File: config.mk
export PLATFORM = ihp-sg13g2
export DESIGN_NAME = core_pipe_mem
export DESIGN_NICKNAME = d
export VERILOG_FILES = /design/src/rtl/core_pipe_mem_pkg.sv /design/src/rtl/core_pipe_mem_align.sv /design/src/rtl/core_pipe_mem.sv
export SDC_FILE = /design/constraint.sdc
export NUM_CORES = 2
export LEC_CHECK = 0
export BUFFER_PORTS_ARGS = -buffer_cell sg13g2_buf_2
export CAP_MARGIN = 25
export CORE_UTILIZATION = 54
export DETAILED_ROUTE_END_ITERATION = 7
export GPL_ROUTABILITY_DRIVEN = 1
export HOLD_SLACK_MARGIN = 0.02
export PLACE_DENSITY = 0.81
export SLEW_MARGIN = 20
export SYNTH_ARGS = -nofsm -noshare
export SYNTH_HDL_FRONTEND = slang
export SYNTH_SLANG_ARGS = --single-unit
export TNS_END_PERCENT = 5
File: constraint.sdc
create_clock -name g_clk -period 1.7 [get_ports g_clk]
set_input_delay 0.17 -clock g_clk [delete_from_list [all_inputs] [get_ports g_clk]]
set_output_delay 0.17 -clock g_clk [all_outputs]
set_load 0.05 [all_outputs]
File: src/rtl/core_pipe_mem_pkg.sv
// Shared types and constants for the memory stage: LSU op layout, trap causes,
// FSM states and the record carried from the s2 buffer into the s3 register.
package core_pipe_mem_pkg;
   localparam int XLEN       = 64;
   localparam int MEM_ADDR_W = 64;
   localparam int LSU_OP_W   = 5;
   localparam int CSR_OP_W   = 3;
   localparam int CFU_OP_W   = 3;
   localparam int WB_OP_W    = 2;

   // lsu_op = {load, store, size[1:0], unsigned}; size 0=byte 1=half 2=word 3=double
   localparam int LSU_OP_LOAD    = 4;
   localparam int LSU_OP_STORE   = 3;
   localparam int LSU_OP_SIZE_HI = 2;
   localparam int LSU_OP_SIZE_LO = 1;
   localparam int LSU_OP_UNS     = 0;

   localparam logic [4:0] CAUSE_LDMA = 5'd4;
   localparam logic [4:0] CAUSE_STMA = 5'd6;

   typedef enum logic [1:0] {
      ST_EMPTY = 2'd0,
      ST_HOLD  = 2'd1,
      ST_REQ   = 2'd2
   } state_e;

   typedef struct packed {
      logic [XLEN-1:0]     pc;
      logic [XLEN-1:0]     n_pc;
      logic [31:0]         instr;
      logic [XLEN-1:0]     wdata;
      logic [XLEN-1:0]     rs2;
      logic [4:0]          rd;
      logic [LSU_OP_W-1:0] lsu_op;
      logic [CSR_OP_W-1:0] csr_op;
      logic [CFU_OP_W-1:0] cfu_op;
      logic [WB_OP_W-1:0]  wb_op;
      logic [11:0]         csr_addr;
      logic                trap;
   } mem_instr_t;
endpackage

File: src/rtl/core_pipe_mem_align.sv
// Store alignment: byte strobes, lane-shifted store data and misalignment
// detection from the access size and low address bits.
module core_pipe_mem_align
   import core_pipe_mem_pkg::*;
(
   input  logic            i_load,
   input  logic            i_store,
   input  logic [1:0]      i_size,
   input  logic [2:0]      i_addr,
   input  logic [XLEN-1:0] i_rs2,
   output logic [7:0]      o_strb,
   output logic [XLEN-1:0] o_wdata,
   output logic            o_misalign
);

   logic [7:0] w_base;
   logic       w_bad;

   always_comb begin
      w_base = 8'h01;
      w_bad  = 1'b0;
      case (i_size)
         2'd0: begin w_base = 8'h01; w_bad = 1'b0;          end
         2'd1: begin w_base = 8'h03; w_bad = i_addr[0];     end
         2'd2: begin w_base = 8'h0F; w_bad = |i_addr[1:0]; end
         2'd3: begin w_base = 8'hFF; w_bad = |i_addr;       end
         default: ;
      endcase
      // Bytes shifted past lane 7 are dropped; misaligned accesses never issue anyway.
      o_strb     = w_base << i_addr;
      o_wdata    = i_rs2 << {i_addr, 3'b000};
      o_misalign = w_bad & (i_load | i_store);
   end

endmodule

File: src/rtl/core_pipe_mem.sv
// Memory stage between execute and writeback: one-entry buffer, dmem req/gnt
// issue, misalignment traps and the s3 pipeline register.
module core_pipe_mem
   import core_pipe_mem_pkg::*;
(
   input  logic                  g_clk,
   input  logic                  g_reset,
   input  logic                  s2_flush,
   input  logic                  s2_valid,
   output logic                  s2_ready,
   input  logic [XLEN-1:0]       s2_pc,
   input  logic [XLEN-1:0]       s2_n_pc,
   input  logic [31:0]           s2_instr,
   input  logic [XLEN-1:0]       s2_wdata,
   input  logic [XLEN-1:0]       s2_rs2,
   input  logic [4:0]            s2_rd,
   input  logic [LSU_OP_W-1:0]   s2_lsu_op,
   input  logic [CSR_OP_W-1:0]   s2_csr_op,
   input  logic [CFU_OP_W-1:0]   s2_cfu_op,
   input  logic [WB_OP_W-1:0]    s2_wb_op,
   input  logic [11:0]           s2_csr_addr,
   input  logic                  s2_trap,
   output logic                  s3_valid,
   input  logic                  s3_ready,
   output logic                  s3_full,
   output logic [XLEN-1:0]       s3_pc,
   output logic [XLEN-1:0]       s3_n_pc,
   output logic [31:0]           s3_instr,
   output logic [XLEN-1:0]       s3_wdata,
   output logic [XLEN-1:0]       s3_rs2,
   output logic [4:0]            s3_rd,
   output logic [LSU_OP_W-1:0]   s3_lsu_op,
   output logic [CSR_OP_W-1:0]   s3_csr_op,
   output logic [CFU_OP_W-1:0]   s3_cfu_op,
   output logic [WB_OP_W-1:0]    s3_wb_op,
   output logic [11:0]           s3_csr_addr,
   output logic                  s3_trap,
   output logic                  dmem_req,
   output logic [MEM_ADDR_W-1:0] dmem_addr,
   output logic                  dmem_wen,
   output logic [7:0]            dmem_strb,
   output logic [XLEN-1:0]       dmem_wdata,
   input  logic                  dmem_gnt
);

   state_e          r_state, w_state_nxt, w_acc_state;
   mem_instr_t      r_buf, r_s3, w_new;
   logic [7:0]      r_strb, w_strb;
   logic [XLEN-1:0] r_wdata_al, w_wdata_al;
   logic            r_s3_full;
   logic            w_misalign, w_is_lsu, w_fire, w_accept, w_s3_valid;

   core_pipe_mem_align u_align (
      .i_load     (s2_lsu_op[LSU_OP_LOAD]),
      .i_store    (s2_lsu_op[LSU_OP_STORE]),
      .i_size     (s2_lsu_op[LSU_OP_SIZE_HI:LSU_OP_SIZE_LO]),
      .i_addr     (s2_wdata[2:0]),
      .i_rs2      (s2_rs2),
      .o_strb     (w_strb),
      .o_wdata    (w_wdata_al),
      .o_misalign (w_misalign)
   );

   assign w_is_lsu   = s2_lsu_op[LSU_OP_LOAD] | s2_lsu_op[LSU_OP_STORE];
   assign w_s3_valid = (r_state == ST_HOLD) || ((r_state == ST_REQ) && dmem_gnt);
   assign w_fire     = w_s3_valid && s3_ready;
   assign s2_ready   = (r_state == ST_EMPTY) || w_fire;
   assign w_accept   = s2_valid && s2_ready && !s2_flush;

   // An upstream trap keeps its own cause; only clean LSU ops can raise a misalign trap.
   always_comb begin
      w_new = '{pc: s2_pc, n_pc: s2_n_pc, instr: s2_instr, wdata: s2_wdata, rs2: s2_rs2,
                rd: s2_rd, lsu_op: s2_lsu_op, csr_op: s2_csr_op, cfu_op: s2_cfu_op,
                wb_op: s2_wb_op, csr_addr: s2_csr_addr, trap: s2_trap};
      w_acc_state = ST_HOLD;
      if (!s2_trap && w_misalign) begin
         w_new.trap = 1'b1;
         w_new.rd   = s2_lsu_op[LSU_OP_LOAD] ? CAUSE_LDMA : CAUSE_STMA;
      end else if (!s2_trap && w_is_lsu) begin
         w_acc_state = ST_REQ;
      end
   end

   always_comb begin
      w_state_nxt = r_state;
      if (s2_flush) begin
         w_state_nxt = ST_EMPTY;
      end else begin
         case (r_state)
            ST_EMPTY: if (w_accept) w_state_nxt = w_acc_state;
            ST_HOLD, ST_REQ:
               if (w_fire) w_state_nxt = w_accept ? w_acc_state : ST_EMPTY;
            default: w_state_nxt = ST_EMPTY;
         endcase
      end
   end

   always_ff @(posedge g_clk) begin
      if (g_reset) begin
         r_state    <= ST_EMPTY;
         r_buf      <= '0;
         r_strb     <= '0;
         r_wdata_al <= '0;
         r_s3       <= '0;
         r_s3_full  <= 1'b0;
      end else begin
         r_state <= w_state_nxt;
         if (w_accept) begin
            r_buf      <= w_new;
            r_strb     <= w_strb;
            r_wdata_al <= w_wdata_al;
         end
         if (s2_flush) begin
            r_s3_full <= 1'b0;
         end else if (w_fire) begin
            r_s3      <= r_buf;
            r_s3_full <= 1'b1;
         end
      end
   end

   assign s3_valid    = w_s3_valid;
   assign s3_full     = r_s3_full;
   assign dmem_req    = (r_state == ST_REQ) && s3_ready;
   assign dmem_addr   = {r_buf.wdata[XLEN-1:3], 3'b000};
   assign dmem_wen    = r_buf.lsu_op[LSU_OP_STORE];
   assign dmem_strb   = r_strb;
   assign dmem_wdata  = r_wdata_al;

   assign s3_pc       = r_s3.pc;
   assign s3_n_pc     = r_s3.n_pc;
   assign s3_instr    = r_s3.instr;
   assign s3_wdata    = r_s3.wdata;
   assign s3_rs2      = r_s3.rs2;
   assign s3_rd       = r_s3.rd;
   assign s3_lsu_op   = r_s3.lsu_op;
   assign s3_csr_op   = r_s3.csr_op;
   assign s3_cfu_op   = r_s3.cfu_op;
   assign s3_wb_op    = r_s3.wb_op;
   assign s3_csr_addr = r_s3.csr_addr;
   assign s3_trap     = r_s3.trap;

endmodule

==> Implementation_results.wiki <==
{| class="wikitable"
! Metric !! Value
|-
| DIE AREA || 0.134 sq mm
|-
| Wire length reported by the detailed router || 175 mm
|-
| Post-CTS Setup Bufs || 0
|-
| Min-Delay Path Class || primary input to register
|-
| WL/cell || 32.4 um
|-
| Fin. Hold Viols || 0
|-
| Max-cap violations || 0
|-
| Sequential-to-total area share from yosys stat || 59.0%
|-
| Leak pwr || 2430 nW
|-
| Violations in the final reports || max-fanout violations
|-
| Via count of the first global-routing pass || 30900
|-
| Power Density || 513 mW/mm^2
|-
| Register bit count reported by yosys || 713
|-
| Crit path buf inv count || 5
|-
| Total count of max-transition violations in the final report || 0
|-
| Clock tree from TritonCTS || done
|-
| Reg clk slew, reported paths || 0.03 ns
|-
| Area of the mapped netlist || 0.0592 sq mm
|-
| Most repeated library cell on the critical path || sg13g2_buf_1
|-
| Latest clock arrival within the worst-skew pair || 0.36 ns
|-
| Top post-synthesis cells by area || sg13g2_dfrbpq_1 59%, sg13g2_nand2_1 17%, sg13g2_a21oi_1 11%
|-
| Post-route worst hold slack || 0.0730 ns
|-
| Setup TNS || 0 ns
|-
| Count of H-tree levels built during CTS || 4
|-
| Yosys warning total || 1
|-
| Cell breakdown of the critical path || dlygate4sd3_1 > buf_2 > nor2b_1 > and2_1 > buf_8 > buf_1 > buf_1 > nand2_1 > a21oi_1
|-
| Max-slew headroom || 84.8%
|-
| Critical path's top delay family || buffers and inverters
|-
| Width of the die || 366 um
|-
| Antenna violations before repair || 0
|-
| Leading cell types by count after synthesis || 1351 x sg13g2_nand2_1, 713 x sg13g2_dfrbpq_1, 711 x sg13g2_a21oi_1, 170 x sg13g2_buf_1, 102 x sg13g2_buf_8
|-
| Share of the clock period used by the worst path || 96.4%
|-
| Via total after detailed routing || 32100
|-
| Clock Root Buffer || sg13g2_buf_16
|-
| Layout Skew || 0.0205 ns
|-
| Global-route wire length before repair || 249 mm
|-
| CP max-delay cell || sg13g2_dlygate4sd3_1
|-
| Unrepaired setup endpoints after global routing || yes
|-
| Iteration-0 DRC Markers || 2793
|-
| Number of standard-cell rows in the floorplan || 87
|-
| Worst supply voltage drop on vdd || 0.0123 V
|-
| Global placer's final weighted congestion || 0.625
|-
| Total gr overflow || 0
|-
| Average size of a mapped cell || 17.5 sq um
|-
| Initial Util || 54.5%
|-
| Commonest register cell after synthesis || sg13g2_dfrbpq_1
|-
| Total CTS buffers || 107
|-
| Final core area utilization || 73.9%
|-
| Signed area change from the synthesized netlist to the final layout || 35.6%
|-
| Number of distinct library cell variants in the gate-level netlist after synthesis || 32
|-
| Half-perimeter wire length after placement || 123 mm
|-
| All-Layer GR Usage || 16.3%
|-
| Port bufs || 781
|-
| CP Data Arrival Time || 1.82 ns
|-
| N_taps || 0
|-
| Minimum period implied by the final worst setup slack || 1.64 ns
|-
| Fin worst setup slack || 0.0605 ns
|-
| Maximum number of pins on one net before global-route repair || 17
|-
| Least-Margin Pin Slew || 0.382 ns
|-
| Clk buf depth || 3
|-
| Pre-Repair DR Iteration Count || 5
|-
| Post-Place Worst Slack || 0.0579 ns
|-
| Top-count cell post-synth || sg13g2_nand2_1
|-
| Post-detailed-route via-to-cell ratio || 5.97
|-
| Clock sink total || 713
|-
| Synth top area share || 59.0%
|-
| Post-detailed-route count of antenna-violating nets || 0
|-
| Total DRC errors in the routed layout || 0
|-
| Area leader, netlist || sg13g2_dfrbpq_1
|-
| Total of endpoints with negative setup slack in the final report || 0
|-
| Maximum cell stage delay along the critical path || 0.38 ns
|-
| Highest fanout seen on the critical path || 8
|-
| Run status || complete, but fails checks
|-
| Required arrival time at the worst endpoint || 1.88 ns
|-
| Type of the worst setup path || primary input to register
|-
| Pins over their fanout limit || 1
|-
| Capturing element type of the critical path || register
|-
| Critical Path Start Type || primary input
|-
| Boundary pin count || 785
|-
| Highest attainable clock frequency || 610 MHz
|-
| Net count, final || 5702
|-
| Layout cell share with drive strength beyond 1 || 18.3%
|-
| Vertical die dimension || 366 um
|-
| Mapped Cells || 3395
|-
| Core Footprint || 0.109 sq mm
|-
| Diodes inserted || 0
|}
routing by layer:
layer | routed length [um] | global-route usage, %
Metal2 | 87400 | 41.9
Metal3 | 67300 | 22.6
Metal4 | 18800 | 2.67
Metal5 | 1010 | 0.192
tightest hold or removal path: cells and delay by family:
kind | cells | cell delay [ns]
buffers and inverters | 1 | 0.10
AND/OR/NAND/NOR | 1 | 0.05
AO/OA/AOI/OAI | 1 | 0.05
power by group:
group / switching (mW) / internal, mW
combinational: 1.66 / 1.10
clock: 5.24 / 9.74
sequential: 0.193 / 23.3
final cells by class:
type	instances	area (sq um)
Inverter	15	83.5
Fill cell	4320	28400
Clock buffer	114	5170
Tie cell	716	5200
Multi-Input combinational cell	2302	19400
Clock inverter	1	5.44
Timing Repair Buffer	1522	15600
Sequential cell	713	34900
placed cells by master (no fill, tap or decap), types with 22 or more instances in the layout:
| master | instances |
|---|---|
| sg13g2_mux4_1 | 24 |
| sg13g2_dlygate4sd3_1 | 287 |
| sg13g2_o21ai_1 | 86 |
| sg13g2_nor2b_1 | 22 |
| sg13g2_dfrbpq_1 | 713 |
| sg13g2_buf_1 | 369 |
| sg13g2_mux2_1 | 25 |
| sg13g2_buf_16 | 114 |
| sg13g2_a21oi_1 | 709 |
| sg13g2_nand2_1 | 1351 |
| sg13g2_tiehi | 713 |
| sg13g2_buf_2 | 832 |
worst paths after layout:
path / startpoint / to / slack, ns / depth (start not counted)
hold / removal: s2_rs2[27] / r_buf[58] / 0.07 / 3
setup reg to reg: r_state[0] / r_buf[18] / 0.07 / 8
hold reg to reg: dmem_wdata[28] / dmem_wdata[28] / 0.29 / 2
setup / recovery: s2_flush / r_buf[18] / 0.06 / 9
sequential cells by signal (all words and copies together), names as in the netlist, 3 cells and up:
name,flops
r_buf,257
dmem_strb,8
dmem_wdata,64
s3_wdata,64
s3_cfu_op,3
s3_csr_op,3
s3_lsu_op,5
s3_csr_addr,12
s3_rd,5
dmem_addr,61
s3_instr,32
s3_n_pc,64
s3_pc,64
s3_rs2,64
through the flow:
step                power (mW)  instances  area [sq um]
global route              42.0       5383         80400
detailed placement        25.8       4981         70500
finish                    41.2       5383         80400
CTS                       40.8       5378         80300
floorplan                 25.0       4109         64400
global placement          25.7       4980         70500
cells by family after synthesis:
logic type	share of synthesized area, %
muxes	2.31
DFF	59.0
AOI/OAI and AO/OA	12.6
and+or+nand+nor	17.8
other	0.0245
buffers and inverters	8.29
what timing repair did:
item	4_1_cts	5_1_grt
resized for setup	0	5
hold buffers	282	5
hold endpoints to repair	284	5
setup endpoints to repair	0	23
Power figures use the tool's default switching activity.
